$ cat config.mk
export PLATFORM = asap7
export DESIGN_NAME = init_pulse_terminal_flat
export DESIGN_NICKNAME = d
export VERILOG_FILES = /design/src/rtl/init_pulse_terminal_pkg.sv /design/src/rtl/init_pulse_terminal_if.sv /design/src/rtl/init_pulse_terminal_sync_rise_detect.sv /design/src/rtl/init_pulse_terminal.sv /design/src/flat_wrapper.sv
export SDC_FILE = /design/constraint.sdc
export NUM_CORES = 1
export LEC_CHECK = 0
export BUFFER_PORTS_ARGS = -buffer_cell BUFx2_ASAP7_75t_R
export CAP_MARGIN = 20
export CORE_ASPECT_RATIO = 1.1
export CORE_UTILIZATION = 30
export CORNER = BC
export DETAILED_ROUTE_END_ITERATION = 12
export PLACE_DENSITY = 0.49
export SETUP_SLACK_MARGIN = 20.0
export SLEW_MARGIN = 20
export SYNTH_ARGS = -nofsm -noshare
export SYNTH_HDL_FRONTEND = slang
export SYNTH_SLANG_ARGS = --single-unit
$ cat constraint.sdc
# times in ps, capacitances in fF
create_clock -name clock -period 310 [get_ports clock]
set_clock_uncertainty 20 [all_clocks]
set_input_delay 31 -clock clock [delete_from_list [all_inputs] [get_ports clock]]
set_output_delay 31 -clock clock [all_outputs]
set_load 2 [all_outputs]
$ cat src/rtl/init_pulse_terminal_pkg.sv
// ----------------------------------------------------------------------------
// init_pulse_terminal_pkg
// Shared types and helpers for the init pulse terminal and related strobe
// primitives.
//   state_e   : FSM state encoding (2 bits)
//   act_lvl   : active output level for a given ACTIVE_HIGH setting
//   idle_lvl  : idle output level for a given ACTIVE_HIGH setting
// ----------------------------------------------------------------------------
package init_pulse_terminal_pkg;

    typedef enum logic [1:0] {
        ST_START   = 2'd0,
        ST_IDLE    = 2'd1,
        ST_PULSE   = 2'd2,
        ST_HOLDOFF = 2'd3
    } state_e;

    function automatic logic act_lvl(input int active_high);
        return (active_high != 0);
    endfunction

    function automatic logic idle_lvl(input int active_high);
        return (active_high == 0);
    endfunction

endpackage

$ cat src/rtl/init_pulse_terminal_if.sv
// ----------------------------------------------------------------------------
// init_pulse_terminal_if
// Control/status bundle of an init pulse terminal.
//   enable  : gates trigger acceptance           (master -> slave)
//   trigger : rising edge requests a pulse       (master -> slave)
//   z       : registered terminal output         (slave -> master)
//   busy    : high while pulsing or in holdoff   (slave -> master)
//   done    : one-cycle strobe when z goes idle  (slave -> master)
// ----------------------------------------------------------------------------
interface init_pulse_terminal_if;
    logic enable;
    logic trigger;
    logic z;
    logic busy;
    logic done;

    modport master (
        output enable,
        output trigger,
        input  z,
        input  busy,
        input  done
    );

    modport slave (
        input  enable,
        input  trigger,
        output z,
        output busy,
        output done
    );
endinterface

$ cat src/rtl/init_pulse_terminal_sync_rise_detect.sv
// ----------------------------------------------------------------------------
// sync_rise_detect
// Rising-edge detector for a signal already synchronous to clock.
//   clock  : clock
//   reset  : synchronous active-high reset, clears the history register
//   d_i    : input signal
//   rise_o : d_i & ~(d_i delayed one clock), combinational
// ----------------------------------------------------------------------------
module sync_rise_detect (
    input  logic clock,
    input  logic reset,
    input  logic d_i,
    output logic rise_o
);

    logic d_q;

    always_ff @(posedge clock) begin
        if (reset) begin
            d_q <= 1'b0;
        end else begin
            d_q <= d_i;
        end
    end

    assign rise_o = d_i & ~d_q;

endmodule

$ cat src/rtl/init_pulse_terminal.sv
// ----------------------------------------------------------------------------
// init_pulse_terminal
// Tie-off style terminal that drives a PULSE_LEN-clock active pulse after
// reset release (POST_RESET) and on accepted trigger rising edges, then
// settles to the idle level. Optional holdoff ignores triggers after a pulse.
//   clock : clock
//   reset : synchronous active-high reset (aborts any pulse, no done)
//   term  : slave modport - enable/trigger in, z/busy/done out
//
// state   | meaning
// --------+-------------------------------------------------------------
// START   | left reset with POST_RESET=1, fires on the next clock
// IDLE    | z idle, waiting for enabled trigger edge
// PULSE   | z active, cnt counts remaining active clocks
// HOLDOFF | z idle, triggers ignored until cnt expires
// ----------------------------------------------------------------------------
module init_pulse_terminal
    import init_pulse_terminal_pkg::*;
#(
    parameter int PULSE_LEN   = 16,
    parameter int HOLDOFF_LEN = 0,
    parameter int CNT_W       = 16,
    parameter int ACTIVE_HIGH = 1,
    parameter int POST_RESET  = 1,
    parameter int RETRIG_EN   = 1
) (
    input  logic                  clock,
    input  logic                  reset,
    init_pulse_terminal_if.slave  term
);

    localparam logic ACT_LVL  = act_lvl(ACTIVE_HIGH);
    localparam logic IDLE_LVL = idle_lvl(ACTIVE_HIGH);

    localparam logic [CNT_W-1:0] PULSE_RLD = CNT_W'(PULSE_LEN - 1);
    localparam logic [CNT_W-1:0] HOLD_RLD  =
        (HOLDOFF_LEN > 0) ? CNT_W'(HOLDOFF_LEN - 1) : '0;

    if (PULSE_LEN < 1 || PULSE_LEN > (2 ** CNT_W) - 1) begin : g_bad_pulse_len
        $error("init_pulse_terminal: PULSE_LEN out of range for CNT_W");
    end
    if (HOLDOFF_LEN < 0 || HOLDOFF_LEN > (2 ** CNT_W) - 1) begin : g_bad_holdoff_len
        $error("init_pulse_terminal: HOLDOFF_LEN out of range for CNT_W");
    end

    logic trig_rise;

    sync_rise_detect u_rise (
        .clock  (clock),
        .reset  (reset),
        .d_i    (term.trigger),
        .rise_o (trig_rise)
    );

    state_e             state_q, state_d;
    logic [CNT_W-1:0]   cnt_q, cnt_d;
    logic               z_q, z_d;
    logic               busy_q, busy_d;
    logic               done_q, done_d;

    always_comb begin
        state_d = state_q;
        cnt_d   = cnt_q;
        done_d  = 1'b0;

        unique case (state_q)
            ST_START: begin
                state_d = ST_PULSE;
                cnt_d   = PULSE_RLD;
            end
            ST_IDLE: begin
                if (trig_rise && term.enable) begin
                    state_d = ST_PULSE;
                    cnt_d   = PULSE_RLD;
                end
            end
            ST_PULSE: begin
                // A retrigger takes priority over the terminal count, so an
                // edge on the last active clock extends without a done.
                if ((RETRIG_EN != 0) && trig_rise) begin
                    cnt_d = PULSE_RLD;
                end else if (cnt_q == '0) begin
                    done_d = 1'b1;
                    if (HOLDOFF_LEN > 0) begin
                        state_d = ST_HOLDOFF;
                        cnt_d   = HOLD_RLD;
                    end else begin
                        state_d = ST_IDLE;
                        cnt_d   = '0;
                    end
                end else begin
                    cnt_d = cnt_q - 1'b1;
                end
            end
            ST_HOLDOFF: begin
                if (cnt_q == '0) begin
                    state_d = ST_IDLE;
                end else begin
                    cnt_d = cnt_q - 1'b1;
                end
            end
            default: begin
                state_d = ST_IDLE;
                cnt_d   = '0;
            end
        endcase

        // Outputs are registered from the next state so z changes on the
        // same edge that accepts the trigger.
        z_d    = (state_d == ST_PULSE) ? ACT_LVL : IDLE_LVL;
        busy_d = (state_d == ST_PULSE) || (state_d == ST_HOLDOFF);
    end

    always_ff @(posedge clock) begin
        if (reset) begin
            state_q <= (POST_RESET != 0) ? ST_START : ST_IDLE;
            cnt_q   <= '0;
            z_q     <= IDLE_LVL;
            busy_q  <= 1'b0;
            done_q  <= 1'b0;
        end else begin
            state_q <= state_d;
            cnt_q   <= cnt_d;
            z_q     <= z_d;
            busy_q  <= busy_d;
            done_q  <= done_d;
        end
    end

    assign term.z    = z_q;
    assign term.busy = busy_q;
    assign term.done = done_q;

endmodule

$ cat src/flat_wrapper.sv
// flat-port wrapper written by rule: the top's interface ports become plain ports
module init_pulse_terminal_flat import init_pulse_terminal_pkg::*;
#(
    parameter int PULSE_LEN   = 16,
    parameter int HOLDOFF_LEN = 0,
    parameter int CNT_W       = 16,
    parameter int ACTIVE_HIGH = 1,
    parameter int POST_RESET  = 1,
    parameter int RETRIG_EN   = 1
)
  (clock, reset, term_enable, term_trigger, term_z, term_busy, term_done);
  init_pulse_terminal_if term_i ();
  input  logic clock;
  input  logic reset;
  input wire logic [$bits(term_i.enable)-1:0] term_enable;
  input wire logic [$bits(term_i.trigger)-1:0] term_trigger;
  output wire logic [$bits(term_i.z)-1:0] term_z;
  output wire logic [$bits(term_i.busy)-1:0] term_busy;
  output wire logic [$bits(term_i.done)-1:0] term_done;
  assign term_i.enable = term_enable;
  assign term_i.trigger = term_trigger;
  assign term_z = term_i.z;
  assign term_busy = term_i.busy;
  assign term_done = term_i.done;
  init_pulse_terminal #(.PULSE_LEN(PULSE_LEN), .HOLDOFF_LEN(HOLDOFF_LEN), .CNT_W(CNT_W), .ACTIVE_HIGH(ACTIVE_HIGH), .POST_RESET(POST_RESET), .RETRIG_EN(RETRIG_EN)) u_core (.clock(clock), .reset(reset), .term(term_i));
endmodule
# After elaboration in Yosys (flattened, before gate mapping)
# Index checks and enable logic that the tools add are counted.
# W data, S select, Z words.
[word_totals]
reg_bits = 22
word_cells = 34
output_inout_bits = 3
[classes]
reduce_logical = 6
addsub = 1
n_eq_ne = 7
bitwise = 3
n_mux = 11
[ops]
columns = ["cell", "count"]
rows = [
  ["$mux W16", 4],
  ["$pmux W16 S4", 1],
  ["$logic_not A16 Y1", 1],
  ["$sub A16 B1 Y16 const B", 1],
  ["$eq A2 B2 Y1 const B", 4],
  ["$pmux W2 S4", 1],
  ["$mux W2", 3],
  ["$reduce_or A3 Y1", 1],
  ["$eq A2 B1 Y1 const B", 1],
  ["$logic_not A2 Y1", 1],
  ["$mux W1", 2],
  ["$ne A2 B1 Y1 const B", 1],
  ["$ne A2 B2 Y1 const B", 1],
  ["$not A1 Y1", 2],
  ["$reduce_and A2 Y1", 1],
  ["$and A1 B1 Y1", 1],
  ["$logic_and A1 B1 Y1", 1],
  ["$logic_or A1 B1 Y1", 1],
]

# Logic depth before layout (Yosys ltp)
# Gate-level depths: netlist (run 1).
[logic_depth]
ltp_word = 7
depth_mapped = 6
ltp_nobuf = 6

# Modules after synthesis
# From an unflattened synthesis (run 1), not the netlist that was laid out.
[unflattened]
hier_cells = 138
area_unflattened_um2 = 17.627
[by_module_without_submodules]
columns = ["module", "n_inst", "area_each_um2", "seq_area_each_um2", "cells_each"]
rows = [
  ["init_pulse_terminal", 1, 16.986, 5.832, 134],
  ["sync_rise_detect", 1, 0.642, 0.292, 4],
]

# Least setup slack after synthesis (run 1)
# No wires, ideal clock.
[synth_timing]
path_kind = "register -> register"
start = "register u_core.cnt_q[5]"
end = "register u_core.cnt_q[12]"
stages_incl_launch_ff = 7
period_less_slack_ps = 223.3
t_required_ps = 275.1
slack_ps = 86.7
arrival_time_ps = 188.3
setup_ps = 14.9
n_path_buf = 0
cell_sequence = "DFFHQNx1 -> AND5x2 -> AND3x4 -> OA21x2 -> AND4x2 -> XNOR2x1 -> AND2x4"
[synth_between]
elab_chain_cells = 4
[synth_rtl]
columns = ["item", "line", "text"]
rows = [
  ["start, declared", "init_pulse_terminal.sv:56", "logic [CNT_W-1:0] cnt_q, cnt_d;"],
  ["start signal, assigned", "init_pulse_terminal.sv:123", "cnt_q <= cnt_d;"],
  ["$sub A16 B1 Y16 or $logic_not A16 Y1 (tied branches)", "-", ""],
  ["$mux W16", "init_pulse_terminal.sv:82", "end else if (cnt_q == '0) begin"],
  ["$mux W16", "init_pulse_terminal.sv:80", "if ((RETRIG_EN != 0) && trig_rise) begin"],
  ["$pmux W16 S4", "init_pulse_terminal.sv:66", "unique case (state_q)"],
]
# Several ways; a longest one is shown, not always the timed one. The select of a mux whose other input is x is not followed.
# A chain may end at the register's enable or synchronous reset.

# Final worst setup path (run 1)
# Ends and elaborated chain as after synthesis.

==> results.toml, run 1 <==
[status]
status = "completed"

[global_routing]
grt.overflow.total = 0
grt_pass1_vias = 961
grt_start_max_net_pins = 13
gr-usage-all-layers = 0.0370
grt_pass1_wl_um = 394

[cts]
numCtsBuffers = 3
cts.clk_slew.worst_paths_ps = 27
root_buffer = "BUFx2"
cts_buffer_depth = 2
clkLatencyLatePin_ps = 35
htreeDepth = 1
tritoncts = "built"
numClockSinks = 21

[finish]
post-route-util = 0.359
antenna_cells = 0
nets = 125
drive_gt1_frac = 0.433
ff_latch_area_um2 = 6.12
multi_input_comb_area_um2 = 8.51
fin_cells = 174
fin_area_um2 = 17.5
fillers = 225
area_growth_pct = 15.6

[synth]
synth_top_area_share = 0.404
async_flop_share = 0
synth_area_leader_cell = "DFFHQNx1"
synth-main-ff-cell = "DFFHQNx1"
yosysWarnings = 1
ys_seq_area_frac = 0.404
syn-num-nets = 113
synth-seq-cells = 21
synth_cell_types = 26
synth_common_cells = "21 x DFFHQNx1, 12 x AND2x2, 12 x OA21x2"
synth.area.top_cells = "DFFHQNx1 40%, OA21x2 8.1%, AND2x2 6.9%"
yosysMostFrequentCell = "DFFHQNx1"
synthCells = 109
syn_area_per_cell_um2 = 0.139
synthesis.area_um2 = 15.1

[detailed_routing]
drc = 0
vias = 925
drt_iter0_markers = 16
ant_nets = 0
wl_m3_um = 113
wirelength_um = 219
first_pass_iters = 2
route.m4.wl_um = 9
wirelength_m2_um = 92
avgViaCountPerCell = 5.32
routedWlPerCell_um = 1.26

[worst_setup_path]
worst_setup_path_end_kind = "flip-flop"
rr_endpoint = "u_core.cnt_q[12]"
arrival_ps = 234
timing.rr.start = "u_core.cnt_q[5]"
crit_required_ps = 319
reg2reg_slack_ps = 85
crit_path_max_fanout = 7
critical_path_class = "flip-flop to flip-flop"
start_kind = "flip-flop"
slowest_delay_ps = 53
reg2reg_depth = 6
slowest_stage = "DFFHQNx1"
path_cells = "AND5x2, AND3x4, OA21x2, AND4x2, XNOR2x1, AND2x4"

[power]
p_leak_uw = 0.0106
ir_drop_v = 0.00196
powerDensity_nw_per_um2 = 12300

[timing]
max_clock_freq_mhz = 4440
final_max_slew_viol_count = 0
worst_slew_pin_slew_ps = 65.0
setup_viol = 0
slew_headroom = 0.797
rsz0062_at_grt = "false"
hold_viol = 0
finalCritPeriodShare = 0.726
finalCriticalPeriod_ps = 225
finalSetupTns_ps = 0

[floorplanning]
fp.dieW_um = 8.78
io_pins = 7
rows = 27
core_area_um2 = 48.8
initial_utilization = 0.310
die_area_um2 = 83.0
chipHeight_um = 9.45

[job]
drv_cap = 0

[worst_hold_path]
hp-class = "input port to flip-flop"
hold-path-endpoint = "u_core.cnt_q[1]"
hold_depth = 4
min_from = "reset"

[placement]
io_buffers = 6
dp.cells = 167
place_area_um2 = 17.0
hpwl_um = 172
gp_congestion = 0.487
worst max path at each step:
stage / from / to / slack, ps / depth (start not counted)
3_5_place_dp: u_core.cnt_q[5] / u_core.cnt_q[12] / 81 / 6
6_report: u_core.cnt_q[5] / u_core.cnt_q[12] / 85 / 6
2_1_floorplan: u_core.cnt_q[5] / u_core.cnt_q[12] / 87 / 6
4_1_cts: u_core.cnt_q[5] / u_core.cnt_q[12] / 85 / 6
5_1_grt: u_core.cnt_q[1] / u_core.cnt_q[12] / 79 / 6
3_3_place_gp: u_core.cnt_q[5] / u_core.cnt_q[12] / 82 / 6
timing repair:
action | 4_1_cts | 5_1_grt
setup buffers | 0 | 0
gates resized for setup | 0 | 0
hold buffers | 3 | 0
hold endpoints to repair | 6 | 0
cells in the final DEF (no fill, tap or decap):
cell / count
AND2x4: 1
AND3x1: 11
XOR2x2: 1
XNOR2x2: 3
DFFHQNx1: 21
OR2x2: 1
AOI21x1: 9
NAND3x1: 1
AND5x2: 1
INVx1: 8
AOI211x1: 1
OR3x1: 3
OA21x2: 12
AO21x1: 5
OA211x2: 4
NAND2x2: 1
AND2x2: 12
NOR3x1: 1
XNOR2x1: 1
BUFx2: 13
AND4x2: 2
AND4x1: 2
AND3x4: 1
NOR2x1: 3
NAND2x1: 2
state kept, by name, indices dropped and copies added, names as in the netlist:
register	cells
u_core.term.done	1
u_core.term.z	1
u_core.state_q	1
u_core.cnt_q	16
u_core.term.busy	1
u_core.u_rise.d_q	1
layer usage:
layer  global-route usage  vias up  share of wire
M6                      0        0              0
M3                 0.0759       23           0.52
M7                      0        -              0
M4                 0.0154        7          0.041
M5                 0.0142        0          0.023
M1                      -      400              -
M2                 0.0741      495           0.42
cell type report:
| type | count | area share |
|---|---|---|
| multi-input combinational | 78 | 0.486 |
| sequential | 21 | 0.350 |
| tap | 54 | 0.0899 |
| timing repair buffer | 9 | 0.0375 |
| inverter | 8 | 0.0200 |
| clock buffer | 4 | 0.0167 |
where the power goes:
| part | leakage (uW) | internal (uW) | switching, uW |
|---|---|---|---|
| sequential | 0.00339 | 109 | 7.24 |
| combinational | 0.00707 | 27.6 | 22.7 |
| clock | 0.000174 | 17.3 | 31.1 |
kinds of logic after synthesis:
kind of cell,synth area share
and+or+nand+nor,0.287
DFF,0.404
buffers and inverters,0.0337
xor gates and xnor gates,0.0539
AOI/OAI and AO/OA,0.221
through the flow:
stage               hold slack, ps  setup slack (ps)  power [uW]
floorplan                     14.0              86.7         164
global placement              28.0              82.5         169
detailed placement            27.7              80.6         170
CTS                           5.54              84.6         217
global route                  6.26              78.6         221
finish                        6.04              84.8         215
worst max-delay path, delay by kind of cell (launching register included):
kind                      cells  cell delay, ps
xor gates and xnor gates      1              17
and+or+nand+nor               4             104
AOI/OAI and AO/OA             1              25
DFF                           1              53
No activity file was read; power rests on OpenSTA's default activity.
==> run 2, diff against run 1 <==
ABC_AREA = 1   (was not set)
PLACE_DENSITY = 0.51   (was 0.49)
clock period = 199 ps   (was 310 ps; I/O delays follow)
==> run 2 against run 1 <==
  * Critical path depth is 3 higher
  * Clock power is 61% higher
  * Routed wire length is 50% higher
  * Sequential power is 53% higher
  * Flip-flop and latch count stayed put
  * Maximum frequency is 16% higher
  * Area after synthesis is 22% higher
==> results.toml, run 2 <==
[worst_setup_path]
crit_path_max_fanout = 8
path_buf_inv = 1
cpMostUsedCell = "NAND2x1"
critical_path_class = "flip-flop to flip-flop"
path_cells = "NAND2x1, NOR2x1, NAND2x2, OAI21x1, NAND2x2, BUFx6f, NAND2x1, NAND2x1, AOI21x1"
crit_required_ps = 206
worst_setup_path_end_kind = "flip-flop"
arrival_ps = 202
reg2reg_depth = 9
crit_family = "simple AND/OR/NAND/NOR gates"
slowest_stage = "DFFHQNx1"
path_depth = 9
start_kind = "flip-flop"
slowest_delay_ps = 44

[cts]
root_buffer = "BUFx2"
cts_buffer_depth = 2
numCtsBuffers = 3
htreeDepth = 1
numClockSinks = 21
clkLatencyLatePin_ps = 36
cts.clk_slew.worst_paths_ps = 28
tritoncts = "built"

[synth]
synth-seq-cells = 21
synthesis.area_um2 = 18.5
synth_common_cells = "27 x NAND2x1, 21 x DFFHQNx1, 17 x INVx1, 17 x NOR2x1, 14 x AO21x1"
syn-num-nets = 155
yosysMostFrequentCell = "NAND2x1"
synth.area.top_cells = "DFFHQNx1 33%, NAND2x1 13%, NOR2x1 8.0%"
synth_area_leader_cell = "DFFHQNx1"
synthCells = 151
synth_top_area_share = 0.330
synth_cell_types = 25
yosysWarnings = 1
async_flop_share = 0
syn_area_per_cell_um2 = 0.123
synth-main-ff-cell = "DFFHQNx1"
ys_seq_area_frac = 0.330

[timing]
hold_viol = 0
slew_headroom = 0.872
final_max_slew_viol_count = 0
worst_slew_pin_slew_ps = 41.1
finalCritPeriodShare = 0.980
whs_ps = 0.988
setup_viol = 0
rsz0062_at_grt = "true"
finalCriticalPeriod_ps = 195
setup_ws_ps = 4.05
max_clock_freq_mhz = 5130

[global_routing]
grt_pass1_vias = 1368
grt.overflow.total = 0
grt_pass1_wl_um = 568
gr-usage-all-layers = 0.0467
grt_start_max_net_pins = 12

[detailed_routing]
drt_iter0_markers = 24
routedWlPerCell_um = 1.26
avgViaCountPerCell = 5.16
vias = 1346
drc = 0
ant_nets = 0
wirelength_um = 328
first_pass_iters = 2

[placement]
place_area_um2 = 23.3
io_buffers = 6
hpwl_um = 265
place_ws_ps = -1.32
gp_congestion = 0.515

[finish]
ff_latch_area_um2 = 6.14
antenna_cells = 0
nets = 206
drive_gt1_frac = 0.398
fillers = 325
max_flop_register = "u_core.cnt_q"
fin_area_um2 = 24.6
largest_reg_flops = 16
multi_input_comb_area_um2 = 11.2
layout_commonest_cell = "BUFx3"
area_growth_pct = 33.0
final_cell_mix = "33 x BUFx3, 25 x NAND2x1, 20 x DFFHQNx1, 17 x NOR2x1, 16 x BUFx2"

[power]
ir_drop_v = 0.00314
totalPowerFinal_uw = 410
p_leak_uw = 0.0171
powerDensity_nw_per_um2 = 16600

[worst_hold_path]
hp-class = "input port to flip-flop"
hold_depth = 4

[floorplanning]
chipHeight_um = 10.2
initial_utilization = 0.307
die_area_um2 = 97.2
io_pins = 7
core_area_um2 = 60.4
rows = 30
fp.dieW_um = 9.49

[status]
status = "completed"

[job]
drv_cap = 0
## run 2: final cells by class
class / instances / share of cell area
inverter: 19 / 0.0367
multi-input combinational: 108 / 0.456
timing repair buffer: 49 / 0.175
tap: 60 / 0.0710
clock buffer: 4 / 0.0118
sequential: 21 / 0.249
## run 2: kinds of logic (layout without fill, tap and decap cells)
family,Yosys count,after routing,share of synthesized area
flops,21,21,0.330
simple gates,67,67,0.356
buf+inv,22,72,0.0692
compound gates,39,39,0.227
xor+xnor,2,2,0.0173
## run 2: metal layers
metal / vias to the layer above / wire length [um] / global-route usage
M5: 0 / 4 / 0.0122
M7: - / 0 / 0
M4: 8 / 19 / 0.0137
M3: 37 / 172 / 0.102
M6: 0 / 0 / 0
M1: 586 / - / -
M2: 715 / 130 / 0.0963
## run 2: timing repair
item | in CTS | in global routing
setup buffers | 5 | 0
cloned | 1 | 0
hold endpoints to repair | 8 | 0
hold buffers | 6 | 0
endpoints found under the setup margin | 19 | 20
gates resized for setup | 2 | 1
pin swaps | 10 | 8
## run 2: worst min-delay path: stages
cell and delay [ps]:
BUFx2 10, BUFx2 13, BUFx2 18, NOR2x1 10
## run 2: final timing paths
| path | start | endpoint | slack (ps) |
|---|---|---|---|
| max | u_core.cnt_q[9] | u_core.cnt_q[8] | 4 |
| min reg2reg | u_core.cnt_q[5] | u_core.cnt_q[5] | 29 |
| max reg2reg | u_core.cnt_q[9] | u_core.cnt_q[8] | 4 |
| min | reset | u_core.term.z | 1 |
## run 2: through the flow
stage / utilization / std cells / setup TNS [ps]
5_1_grt: 0.408 / 261 / -33.9
3_5_place_dp: 0.386 / 245 / -4.56
6_report: 0.408 / 261 / 0
2_1_floorplan: - / 151 / -64.1
3_3_place_gp: 0.386 / 245 / -3.00
4_1_cts: 0.408 / 261 / 0
## run 2: power breakdown
| part | switching, uW | total [uW] | leakage, uW | internal [uW] |
|---|---|---|---|---|
| registers | 7.65 | 178 | 0.00342 | 170 |
| logic | 81.0 | 154 | 0.0135 | 72.9 |
| clock network | 51.0 | 78.0 | 0.000174 | 27.0 |
| total | 140 | 410 | 0.0171 | 270 |
